--- config.mk ---
export PLATFORM = ihp-sg13g2
export DESIGN_NAME = multicycle_divider
export DESIGN_NICKNAME = d
export VERILOG_FILES = /design/src/rtl/multicycle_divider.sv
export SDC_FILE = /design/constraint.sdc
export NUM_CORES = 1
export LEC_CHECK = 0
export BUFFER_PORTS_ARGS = -buffer_cell sg13g2_buf_1
export CAP_MARGIN = 15
export CORE_AREA = 20 20 376 237
export DETAILED_ROUTE_END_ITERATION = 8
export DIE_AREA = 0 0 396 257
export GPL_TIMING_DRIVEN = 0
export MAX_ROUTING_LAYER = Metal4
export PLACE_DENSITY = 0.95
export REMOVE_ABC_BUFFERS = 1
export SYNTH_ARGS = -nofsm -noshare
export SYNTH_HDL_FRONTEND = slang
export SYNTH_SLANG_ARGS = --single-unit
--- constraint.sdc ---
create_clock -name clk -period 8.62 [get_ports clk]
set_input_delay 1.724 -clock clk [delete_from_list [all_inputs] [get_ports clk]]
set_output_delay 1.724 -clock clk [all_outputs]
set_load 0.1 [all_outputs]
--- src/rtl/multicycle_divider.sv ---
// Radix-2 restoring integer divider: one quotient bit per clock, WIDTH iterations,
// unsigned or two's-complement operands per operation, valid/ready on both sides.
module multicycle_divider #(
  parameter int WIDTH     = 64,
  parameter bit SIGNED_EN = 1'b1
) (
  input  logic             clk,
  input  logic             rst_n,
  input  logic             in_valid,
  output logic             in_ready,
  input  logic [WIDTH-1:0] dividend,
  input  logic [WIDTH-1:0] divisor,
  input  logic             signed_mode,
  output logic             out_valid,
  input  logic             out_ready,
  output logic [WIDTH-1:0] quotient,
  output logic [WIDTH-1:0] remainder,
  output logic             div_by_zero,
  output logic             busy
);

  localparam int CNT_W = $clog2(WIDTH) + 1;
  localparam logic [WIDTH-1:0] ONE = WIDTH'(1);

  typedef enum logic [1:0] {IDLE, CALC, DONE} state_t;

  state_t           state;
  logic [CNT_W-1:0] cnt;
  logic [WIDTH-1:0] rem_acc;
  logic [WIDTH-1:0] dvd_sh;
  logic [WIDTH-1:0] dvs_mag;
  logic             neg_q;
  logic             neg_r;

  function automatic logic [WIDTH-1:0] magnitude(input logic [WIDTH-1:0] v,
                                                 input logic is_signed);
    return (is_signed && v[WIDTH-1]) ? (~v + ONE) : v;
  endfunction

  function automatic logic [WIDTH-1:0] apply_sign(input logic [WIDTH-1:0] v,
                                                  input logic neg);
    return neg ? (~v + ONE) : v;
  endfunction

  logic             signed_op;
  logic             accept;
  logic [WIDTH:0]   rem_shift;
  logic [WIDTH:0]   trial;
  logic             q_bit;
  logic [WIDTH-1:0] rem_next;
  logic [WIDTH-1:0] q_next;

  assign signed_op = signed_mode & SIGNED_EN;
  assign accept    = in_valid & in_ready;

  // The quotient bits are shifted into the vacated low end of the dividend register.
  assign rem_shift = {rem_acc, dvd_sh[WIDTH-1]};
  assign trial     = rem_shift - {1'b0, dvs_mag};
  assign q_bit     = ~trial[WIDTH];
  assign rem_next  = q_bit ? trial[WIDTH-1:0] : rem_shift[WIDTH-1:0];
  assign q_next    = {dvd_sh[WIDTH-2:0], q_bit};

  always_ff @(posedge clk) begin
    if (accept) begin
      rem_acc <= '0;
      dvd_sh  <= magnitude(dividend, signed_op);
      dvs_mag <= magnitude(divisor, signed_op);
      neg_q   <= signed_op & (dividend[WIDTH-1] ^ divisor[WIDTH-1]);
      neg_r   <= signed_op & dividend[WIDTH-1];
    end else if (state == CALC) begin
      rem_acc <= rem_next;
      dvd_sh  <= q_next;
    end
  end

  always_ff @(posedge clk or negedge rst_n) begin
    if (!rst_n) begin
      state       <= IDLE;
      cnt         <= '0;
      in_ready    <= 1'b0;
      out_valid   <= 1'b0;
      busy        <= 1'b0;
      quotient    <= '0;
      remainder   <= '0;
      div_by_zero <= 1'b0;
    end else begin
      case (state)
        IDLE: begin
          if (accept) begin
            in_ready <= 1'b0;
            busy     <= 1'b1;
            cnt      <= '0;
            if (divisor == '0) begin
              state       <= DONE;
              out_valid   <= 1'b1;
              quotient    <= '1;
              remainder   <= dividend;
              div_by_zero <= 1'b1;
            end else begin
              state <= CALC;
            end
          end else begin
            in_ready <= 1'b1;
          end
        end
        CALC: begin
          cnt <= cnt + 1'b1;
          // Sign correction is folded into the last iteration so DONE follows directly.
          if (cnt == CNT_W'(WIDTH - 1)) begin
            state       <= DONE;
            out_valid   <= 1'b1;
            quotient    <= apply_sign(q_next, neg_q);
            remainder   <= apply_sign(rem_next, neg_r);
            div_by_zero <= 1'b0;
          end
        end
        DONE: begin
          if (out_ready) begin
            state     <= IDLE;
            out_valid <= 1'b0;
            busy      <= 1'b0;
            in_ready  <= 1'b1;
          end
        end
        default: begin
          state <= IDLE;
        end
      endcase
    end
  end

endmodule

* After elaboration in Yosys (flattened, before gate mapping)
Cells that the tools add are included.
Storage, ports and cells: output and inout port bits 132, word-level logic and storage cells 83, input port bits 133, register bits 335
Cells by class: mux-type cells 34, add/subtract/negate cells 6, bitwise operators 9, equality and inequality tests 7, reductions and logical operators 14
Operators with widths (count):
- two-way mux 64 bit | 13
- adder 64 x 1 -> 64 bit (second input constant) | 4
- inverter 64 bit | 4
- one-hot mux 64 bit (2 select lines) | 2
- subtractor 65 x 64 -> 65 bit | 1
- zero test 64 bit | 1
- one-hot mux 7 bit (2 select lines) | 1
- two-way mux 1 bit | 8
- two-way mux 2 bit | 4
- adder 7 x 1 -> 7 bit (second input constant) | 1
- equality test 7 x 6 -> 1 bit (second input constant) | 1
- two-way mux 7 bit | 1
- != test 2 bit (second input constant) | 3
- one-hot mux 1 bit (2 select lines) | 3
- one-hot mux 2 bit (3 select lines) | 1
- AND reduction 3 bit | 2
- nonzero test 2 bit | 3
- AND reduction 5 bit | 1
- AND reduction 2 bit | 2
- AND reduction 4 bit | 1
- AND 1 bit | 3
- one-hot mux 1 bit (3 select lines) | 1
- nonzero test 3 bit | 1
- equality test 2 x 1 -> 1 bit (second input constant) | 1
- 6 further kinds | 7

* Longest topological paths before layout
Gate-level depths: netlist of the first run.
depth in word-level cells 7, mapped depth 28, gate-level depth less buffers 17

* Least setup slack after synthesis of the first run
OpenSTA, ideal clock, no wires.
path kind input to register, start point in divisor[0], end point reg remainder[38], arrival time 4.397 ns, stages 24, setup time 0.128 ns, slack 4.094 ns, path buffers 7, required time 8.492 ns, cells stage by stage buf_2 -> nor4_2 -> and4_1 -> buf_2 -> nand4_1 -> nor4_2 -> nand4_1 -> buf_2 -> or4_1 -> buf_2 -> nor3_2 -> and3_1 -> nor2b_1 -> nand2b_1 -> nor2_1 -> nand2b_1 -> buf_4 -> nor3_2 -> a21o_1 -> buf_4 -> buf_4 -> and3_1 -> a21oi_1 -> o21ai_1
On the way: word-level cells in the longest chain between the ends 3
Ends and longest elaborated chain:
- from (decl) | RTL line 12 | input logic [WIDTH-1:0] divisor,
- zero test 64 bit | RTL line 93 | if (divisor == '0) begin
- != test 2 bit (no source line)
- AND reduction 4 bit (no source line)
- to (signal assigned) | RTL line 97 | remainder <= dividend;
- to (signal assigned) | RTL line 113 | remainder <= apply_sign(rem_next, neg_r);
- to (decl) | RTL line 17 | output logic [WIDTH-1:0] remainder,
Every way passes these cells. A chain may end at the register's enable or synchronous reset.

* Final worst setup path of the first run
start point in divisor[0], end point reg remainder[53]
Same word-level chain as after synthesis.

==> results of run 1 <==
-- path summary, 6_finish.rpt --
check,start,to
worst max-delay path,divisor[0],remainder[53]
worst min-delay path,remainder[6],remainder[6]
worst max register to register,dvd_sh[63],remainder[62]
worst min register to register,remainder[6],remainder[6]
max in group asynchronous,rst_n,quotient[0]
min in group asynchronous,rst_n,quotient[57]
-- per-stage QoR --
stage | power (uW) | hold slack [ps] | utilization | cells | instance area (um^2)
final | 3640 | 286 | 0.699 | 3960 | 52700
after global routing | 3690 | 304 | 0.699 | 3959 | 52700
after CTS | 3620 | 288 | 0.699 | 3958 | 52600
after detailed placement | 2150 | 275 | 0.665 | 3900 | 50100
after global placement | 2150 | 270 | 0.635 | 3589 | 47800
after floorplan | 2090 | 272 | - | 3325 | 45900
-- synthesized netlist by cell type (65+ instances only) --
| cell | n |
|---|---|
| inv_1 | 199 |
| nor3_1 | 90 |
| nor2b_1 | 87 |
| nand3_1 | 69 |
| xor2_1 | 167 |
| and2_1 | 98 |
| a22oi_1 | 99 |
| xnor2_1 | 208 |
| o21ai_1 | 331 |
| nor2_1 | 301 |
| nand2b_1 | 114 |
| dfrbpq_1 | 335 |
| buf_1 | 318 |
| nand2_1 | 298 |
| buf_2 | 93 |
| a221oi_1 | 166 |
| a21oi_1 | 222 |
| buf_4 | 65 |
-- metal layers --
layer	global-route usage	part of all wire
Metal2	0.396	0.43
Metal3	0.252	0.43
Metal4	0.0317	0.13
Metal5	-	0
-- where the power goes --
group / switching [uW] / internal (uW)
clock: 534 / 962
sequential: 0 / 2020
combinational: 84.0 / 38.5
-- worst max-delay path, cell delays in order --
cell	delay, ps
buf_1	100
nor4_2	220
and4_1	250
nand4_1	250
nor4_2	250
nand4_1	380
or4_1	410
nor3_2	220
and3_1	220
nor2b_1	170
nand2b_1	110
nor2_1	130
nand2b_1	230
nor3_2	300
a21oi_1	350
buf_1	210
buf_1	190
buf_1	180
buf_1	190
a21o_1	150
o21ai_1	40
o21ai_1	50
-- layout make-up --
cell class,instances,share of cell area
multi-input combinational,2597,0.512
sequential,335,0.312
timing repair buffer,575,0.0793
clock buffer,57,0.0491
tie,194,0.0267
inverter,199,0.0206
antenna,2,0.000207
clock inverter,1,0.000103
-- cells by family (layout without fill, tap and decap cells) --
group,after synthesis,in the layout,share of synthesized area
AND/OR/NAND/NOR,1330,1330,0.244
AO/OA/AOI/OAI,868,868,0.186
buffers and inverters,695,832,0.116
XOR/XNOR,375,375,0.111
flip-flops,335,335,0.334
multiplexers,24,24,0.00887
other,1,196,0.000148
-- registers in the layout (all words and copies together), names as in the netlist --
signal,cells
state,2
busy,1
remainder,64
rem_acc,64
dvd_sh,64
div_by_zero,1
quotient,64
in_ready,1
out_valid,1
dvs_mag,64
neg_r,1
neg_q,1
cnt,7
==> flow_summary_export.csv, run 1 <==
group,metric,value,unit
die,ioPinCount,265,
logic_synthesis,yosysWarnings,1,
clock_tree,cts_max_level,3,
sta,setup_tns,0,ps
placed_design,place_ws,2360,ps
sta,fin_skew,11.6,ps
die,tap_cells,0,
global_route,grt_pass1_vias,27283,
cells_and_area,fillers,3243,
clock_tree,insertion_delay,280,ps
pwr,power_density,69.2,mW/mm^2
detailed_routing,wl_metal3,57800,um
sta,setup_viol,0,
hold_path,hold_depth,2,
outcome,outcome,"complete, no violations",
logic_synthesis,ys.flop_type,"dfrbpq_1",
clock_tree,cts_hold_buf,0,
logic_synthesis,syn_area,0.0491,mm^2
placed_design,gp_congestion,0.697,
cells_and_area,drive_gt1_frac,0.0258,
worst_setup_path,critPathKind,"in2reg",
detailed_routing,drtAntennaViolNets,0,
cells_and_area,nets,4086,
logic_synthesis,ys_ff_latch,335,
clock_tree,clock_path_buffers,3,
logic_synthesis,syn_inst,3628,
sta,final.min_clock_period,6200,ps
hold_path,hold_path.class,"reg2reg",
sta,rsz0062_at_grt,"no",
logic_synthesis,yosysUniqueCellTypes,38,
cells_and_area,syn_to_final_growth,7.31,%
placed_design,dp_hpwl,99300,um
sta,maxSlewViolCount,0,
sta,post-route-period-util,0.719,
detailed_routing,via_per_inst,7.30,
global_route,grt_first_pass_wirelength,200000,um
detailed_routing,drc_errors,0,
global_route,antenna_found_initial,1,
global_route,overflow,0,
pwr,ir_drop,2.01,mV
die,die_y,257,um
sta,hold_violations,0,
global_route,grt_max_degree,9,
clock_tree,cts_resized,0,
clock_tree,tritoncts,"done",
detailed_routing,via_count,28925,
die,coreArea,0.0753,mm^2
worst_setup_path,reg2reg_depth,22,
logic_synthesis,synth_area_leaders,"dfrbpq_1, xnor2_1, o21ai_1, xor2_1, a221oi_1",
global_route,grt_use_total,0.229,
cells_and_area,final_cell_mix,"buf_1, dfrbpq_1, o21ai_1, nor2_1, nand2_1",
clock_tree,clock_sinks,335,
logic_synthesis,synth_area_per_cell,13.5,um^2
worst_setup_path,start_kind,"primary input",
die,die_area,0.102,mm^2
worst_setup_path,arrival,6350,ps
clock_tree,post-cts-setup-buffer-count,0,
die,rows,56,
die,die_w,396,um
logic_synthesis,yosysTopAreaCellShare,0.334,
placed_design,io_buffers,264,
detailed_routing,drt_pre_antenna_iters,5,
detailed_routing,routed_wl,134000,um
detailed_routing,wl_metal2,58100,um
pwr,total_leakage_power,1.80,uW
detailed_routing,wire_per_inst,33.8,um
sta,maxSlewHeadroom,0.672,
clock_tree,cts_buffers,51,
sta,drv_fanout,0,
die,initial_utilization,0.652,
sta,setup_ws,2420,ps
job,maxCapViolCount,0,
sta,max_freq,161,MHz
worst_setup_path,worstSetupEndpointType,"flop",
worst_setup_path,rrSetupSlack,2820,ps
worst_setup_path,critical_path.max_fanout,8,
logic_synthesis,synth.largest_area_cell,"dfrbpq_1",
cells_and_area,multi_input_area,0.0270,mm^2
detailed_routing,first_iter_violations,3345,
logic_synthesis,ys_seq_area_frac,0.334,
clock_tree,clockRootBuffer,"buf_16",
cells_and_area,mostFrequentLayoutCell,"buf_1",
cells_and_area,ff_latch_area,0.0164,mm^2
clock_tree,clkTransAtPathRegs,30,ps
detailed_routing,wl_metal4,17900,um
sta,max_slew.worst_pin.slew,822,ps
worst_setup_path,required,8780,ps
(Power assumes the default switching activity.)
==> run 2: changes to the inputs <==
--- a/config.mk
+++ b/config.mk
@@ -7,12 +7,12 @@
 export LEC_CHECK = 0
 export BUFFER_PORTS_ARGS = -buffer_cell sg13g2_buf_1
 export CAP_MARGIN = 15
-export CORE_AREA = 20 20 376 237
+export CORE_AREA = 20 20 385 242
 export DETAILED_ROUTE_END_ITERATION = 8
-export DIE_AREA = 0 0 396 257
+export DIE_AREA = 0 0 405 262
 export GPL_TIMING_DRIVEN = 0
 export MAX_ROUTING_LAYER = Metal4
-export PLACE_DENSITY = 0.95
+export PLACE_DENSITY = 0.91
 export REMOVE_ABC_BUFFERS = 1
 export SYNTH_ARGS = -nofsm -noshare
 export SYNTH_HDL_FRONTEND = slang
==> constraint.sdc (replaced) <==
create_clock -name clk -period 5.9 [get_ports clk]
set_input_delay 1.18 -clock clk [delete_from_list [all_inputs] [get_ports clk]]
set_output_delay 1.18 -clock clk [all_outputs]
set_load 0.1 [all_outputs]
==> run 2 against run 1 <==
Against the previous run: total power up 45%; combinational power is 44% higher; clock power up 44%; cell count about the same; clock-buffer cell count unchanged; first-iteration DRC count down 29%; hold slack lost 9.0 ps; wire length fell by 6.3%; global-route usage shrank 2.5 points; via count shrank 5.7%; non-clock buffer count grew 5.
==> flow_summary_export.csv, run 2 (same netlist as run 1, synthesis figures left out) <==
group,metric,value,unit
detailed_routing,drtAntennaViolNets,0,
clock_tree,cts_hold_buf,0,
clock_tree,insertion_delay,280,ps
sta,post-route-period-util,0.957,
worst_setup_path,critical_path.max_fanout,8,
sta,rsz0062_at_grt,"no",
global_route,grt_first_pass_wirelength,188000,um
worst_setup_path,path_delay_family,"simple AND/OR/NAND/NOR gates",
die,rows,58,
global_route,overflow,0,
sta,maxSlewHeadroom,0.694,
pwr,ir_drop,11.3,mV
cells_and_area,final_cell_mix,"buf_1, dfrbpq_1, o21ai_1, nor2_1, nand2_1",
hold_path,min_from,"div_by_zero",
global_route,grt_pass1_vias,26072,
global_route,grt_max_degree,9,
sta,drv_fanout,0,
cells_and_area,fillers,3786,
worst_setup_path,critPathLaunch,"divisor[0]",
worst_setup_path,critPathKind,"in2reg",
cells_and_area,antennaDiodeCount,0,
sta,setup_viol,0,
pwr,total_leakage_power,2.05,uW
sta,fin_skew,10.6,ps
clock_tree,clock_sinks,335,
cells_and_area,syn_to_final_growth,7.38,%
sta,hold_violations,0,
die,die_area,0.106,mm^2
detailed_routing,wl_metal2,56400,um
sta,setup_ws,254,ps
clock_tree,clkTransAtPathRegs,20,ps
global_route,antenna_found_initial,0,
detailed_routing,first_iter_violations,2380,
detailed_routing,routed_wl,125000,um
clock_tree,clockRootBuffer,"buf_16",
detailed_routing,via_count,27289,
clock_tree,cts_max_level,3,
clock_tree,post-cts-setup-buffer-count,0,
detailed_routing,wl_metal3,56800,um
sta,final.min_clock_period,5650,ps
die,die_w,405,um
pwr,power_density,100,mW/mm^2
placed_design,io_buffers,264,
worst_setup_path,required,6050,ps
pwr,pwr-share-seq,0.559,
worst_setup_path,arrival,5800,ps
pwr,p_sw,874,uW
pwr,p_int,4420,uW
outcome,outcome,"complete, no violations",
detailed_routing,via_per_inst,6.89,
worst_setup_path,critPathSlowestCell,"nor4_2",
detailed_routing,drc_errors,0,
die,tap_cells,0,
clock_tree,clock_path_buffers,3,
cells_and_area,drive_gt1_frac,0.0260,
die,die_y,262,um
die,ioPinCount,265,
sta,maxSlewViolCount,0,
hold_path,hold_path.class,"reg2reg",
clock_tree,tritoncts,"done",
detailed_routing,wl_metal4,12200,um
placed_design,gp_congestion,0.687,
job,maxCapViolCount,0,
worst_setup_path,rrSetupSlack,330,ps
cells_and_area,nets,4091,
clock_tree,cts_buffers,51,
pwr,pwr-share-clk,0.408,
worst_setup_path,worstSetupEndpointType,"flop",
sta,setup_tns,0,ps
worst_setup_path,path_buf_inv,7,
cells_and_area,mostFrequentLayoutCell,"buf_1",
clock_tree,cts_resized,0,
global_route,grt_use_total,0.204,
sta,max_freq,177,MHz
pwr,p_comb_frac,0.033,
die,coreArea,0.0800,mm^2
die,initial_utilization,0.614,
placed_design,dp_hpwl,98700,um
worst_setup_path,r2r_start,"dvd_sh[63]",
placed_design,place_ws,-24.0,ps
worst_setup_path,crit_top_cell,"buf_1",
detailed_routing,drt_pre_antenna_iters,5,
pwr,sw_frac_of_total,0.165,
worst_setup_path,critPathMaxStageDelay,320,ps
worst_setup_path,start_kind,"primary input",
worst_setup_path,worstPathCellList,"buf_1 -> nor4_2 -> and4_1 -> nand4_1 -> nor4_2 -> nand4_1 -> buf_4 -> or4_1 -> nor3_2 -> and3_1 -> nor2b_1 -> nand2b_1 -> nor2_1 -> nand2b_1 -> nor3_2 -> a21oi_1 -> buf_1 -> buf_1 -> buf_1 -> buf_1 -> buf_1 -> a21o_1 -> o21ai_1 -> o21ai_1",
sta,max_slew.worst_pin.slew,767,ps
detailed_routing,wire_per_inst,31.7,um
-- run 2: cell count changes in the layout (fill, tap and decap cells not counted), sizes merged --
cell       before  now
buf           632  637
antennanp       2    0
-- run 2: path summary, 6_finish.rpt --
kind                            cells past startpoint       endpoint
worst min register to register                      2    div_by_zero
min in group asynchronous                           2  remainder[19]
worst max-delay path                               24  remainder[46]
worst max register to register                     22  remainder[62]
worst min-delay path                                2    div_by_zero
max in group asynchronous                           5  remainder[48]
-- run 2: per-stage QoR --
stage                     std cells  utilization  instance area [um^2]  hold slack (ps)  total power (uW)
final                          3963        0.659                 52700              277              5290
after global routing           3963        0.659                 52700              294              5360
after CTS                      3962        0.659                 52700              281              5260
after detailed placement       3904        0.626                 50100              274              3150
after global placement         3589        0.598                 47800              270              3140
after floorplan                3325            -                 45900              272              3060
-- run 2: worst register-to-register path, stage by stage, from the launching register on --
cell      delay (ps)
dfrbpq_1         280
buf_1            300
nand3b_1         190
and2_1           110
a21oi_1          200
or3_2            300
a221oi_1         400
buf_1            280
and3_2           200
nor4_2            60
xnor2_1          230
buf_1            260
buf_1            230
nor2_1            90
xnor2_1          240
nor4_2           360
nand4_1          410
nand3b_1         220
buf_1            180
nor4_2           440
nand3_1          220
mux2_1           190
a21oi_2           60
-- run 2: power by group through the flow --
| stage | Combinational [uW] | Clock (uW) | Sequential [uW] |
|---|---|---|---|
| floorplan | 76.2 | 0 | 2980 |
| global placement | 151 | 0 | 2990 |
| detailed placement | 167 | 0 | 2980 |
| CTS | 169 | 2140 | 2960 |
| global route | 191 | 2220 | 2960 |
| finish | 177 | 2160 | 2960 |
-- run 2: cell type report --
cell class              count  area (um^2)  share of cell area
clock buffers              57         2590              0.0491
clock inverters             1         5.44            0.000103
inverters                 199         1080              0.0206
multi-input cells        2597        27000               0.512
flip-flops and latches    335        16400               0.311
tie cells                 194         1410              0.0267
repair buffers            580         4220              0.0800
-- run 2: layer usage --
layer	track usage	part of all wire
Metal5	-	0
Metal4	0.0145	0.097
Metal3	0.239	0.45
Metal2	0.350	0.45
==> run 3: changes to the inputs <==
--- a/config.mk
+++ b/config.mk
@@ -13,7 +13,6 @@
 export GPL_TIMING_DRIVEN = 0
 export MAX_ROUTING_LAYER = Metal4
 export PLACE_DENSITY = 0.91
-export REMOVE_ABC_BUFFERS = 1
 export SYNTH_ARGS = -nofsm -noshare
 export SYNTH_HDL_FRONTEND = slang
 export SYNTH_SLANG_ARGS = --single-unit
==> run 3 against run 2 <==
Against the previous run: via count is 11% higher; first-iteration DRC count rose by 43%; clock-buffer cell count stayed put; hold slack improved by 5.1 ps; fmax is 2.7% lower; setup slack got worse by 160 ps; final area up 6.6%; critical endpoint is now remainder[26]; largest cell class unchanged; largest power group unchanged; highest routed layer unchanged.
==> flow_summary_export.csv, run 3 (same netlist as run 1, synthesis figures left out) <==
group,metric,value,unit
outcome,outcome,"complete, no violations",
worst_setup_path,worstSetupEndpointType,"flop",
worst_setup_path,rrSetupSlack,100,ps
sta,maxSlewViolCount,0,
cells_and_area,stdcell_area,0.0562,mm^2
worst_setup_path,r2r_end,"remainder[26]",
pwr,p_total,5320,uW
worst_setup_path,reg2reg_depth,33,
die,ioPinCount,265,
global_route,antenna_found_initial,0,
worst_setup_path,r2r_start,"dvd_sh[63]",
pwr,total_leakage_power,1.89,uW
sta,drv_fanout,0,
worst_setup_path,start_kind,"flop",
worst_setup_path,critical_path.max_fanout,8,
worst_setup_path,critPathKind,"reg2reg",
hold_path,hold_depth,2,
detailed_routing,drtAntennaViolNets,0,
detailed_routing,wl_metal4,15800,um
pwr,ir_drop,1.81,mV
global_route,grt_pass1_vias,28436,
clock_tree,clockRootBuffer,"buf_16",
detailed_routing,drt_pre_antenna_iters,7,
sta,setup_viol,0,
sta,post-route-period-util,0.983,
cells_and_area,antennaDiodeCount,0,
hold_path,hold_path.class,"reg2reg",
global_route,grt_max_degree,9,
worst_setup_path,critPathMaxStageDelay,300,ps
sta,max_freq,172,MHz
worst_setup_path,critPathSlowestCell,"a221oi_1",
sta,hold_violations,0,
global_route,grt_use_total,0.246,
cells_and_area,nets,4435,
die,die_area,0.106,mm^2
die,die_y,262,um
detailed_routing,via_per_inst,7.02,
detailed_routing,route.top_layer_used,"Metal4",
cells_and_area,final_cell_mix,"buf_1, dfrbpq_1, o21ai_1, nor2_1, nand2_1",
die,initial_utilization,0.614,
clock_tree,tritoncts,"done",
die,coreArea,0.0800,mm^2
cells_and_area,fin_util,0.702,
detailed_routing,first_iter_violations,3397,
job,maxCapViolCount,0,
clock_tree,clkTransAtPathRegs,30,ps
detailed_routing,via_count,30250,
sta,max_slew.worst_pin.slew,564,ps
sta,rsz0062_at_grt,"no",
placed_design,place_ws,-132,ps
sta,fin_skew,10.2,ps
die,die_w,405,um
hold_path,hold_path_end,"remainder[5]",
placed_design,gp_congestion,0.703,
cells_and_area,mostFrequentLayoutCell,"buf_1",
die,rows,58,
global_route,overflow,0,
sta,final.min_clock_period,5800,ps
detailed_routing,routed_wl,151000,um
clock_tree,cts_buffers,51,
clock_tree,clock_sinks,335,
clock_tree,clock_path_buffers,3,
clock_tree,cts_hold_buf,0,
clock_tree,cts_resized,2,
sta,maxSlewHeadroom,0.775,
clock_tree,cts_max_level,3,
clock_tree,insertion_delay,290,ps
sta,setup_tns,0,ps
sta,setup_ws,99.1,ps
placed_design,io_buffers,219,
pwr,power_density,94.8,mW/mm^2
placed_design,dp_hpwl,119000,um
placed_design,dpl_cell_area,0.0536,mm^2
die,tap_cells,0,
detailed_routing,wire_per_inst,35.0,um
hold_path,min_from,"remainder[5]",
detailed_routing,drc_errors,0,
detailed_routing,wl_metal2,59600,um
worst_setup_path,arrival,5950,ps
detailed_routing,wl_metal3,75500,um
global_route,grt_first_pass_wirelength,220000,um
clock_tree,post-cts-setup-buffer-count,0,
worst_setup_path,required,6050,ps
cells_and_area,drive_gt1_frac,0.0662,
cells_and_area,syn_to_final_growth,14.5,%
-- run 3: cell type report --
class / count / area (um^2)
buffer: 496 / 4590
clock buffer: 57 / 2590
clock inverter: 1 / 5.44
fill: 3585 / 23800
inverter: 199 / 1080
multi-input combinational: 2597 / 27000
sequential: 335 / 16400
tie: 194 / 1410
timing repair buffer: 428 / 3120
-- run 3: worst max-delay path by stage --
stage	start	to	slack (ps)	cells past startpoint
after global placement	rst_n	remainder[6]	1000	1
after floorplan	divisor[0]	remainder[38]	1920	24
final	dvd_sh[63]	remainder[26]	100	33
after CTS	dvd_sh[63]	remainder[8]	50	34
after detailed placement	dvd_sh[63]	remainder[26]	-130	33
after global routing	dvd_sh[63]	remainder[26]	30	33
-- run 3: routing by layer --
metal | up-vias | GRT usage
Metal4 | 0 | 0.00895
Metal1 | 13644 | -
Metal2 | 13920 | 0.383
Metal3 | 2686 | 0.324
Metal5 | - | -
-- run 3: critical path: cells and delay by family (launching register included) --
family	cells	cell delay [ps]
buffers and inverters	20	3540
AOI/OAI and AO/OA	5	790
and+or+nand+nor	5	660
xor gates and xnor gates	3	450
DFF	1	190
-- run 3: report_power, final --
part	switching (uW)	internal [uW]
clock network	771	1410
registers	0	2960
logic	130	58.6
-- run 3: stage by stage --
step / std cells / hold slack (ps)
finish: 4307 / 282
global route: 4307 / 300
CTS: 4307 / 282
detailed placement: 4249 / 275
global placement: 4040 / 271
floorplan: 3821 / 272
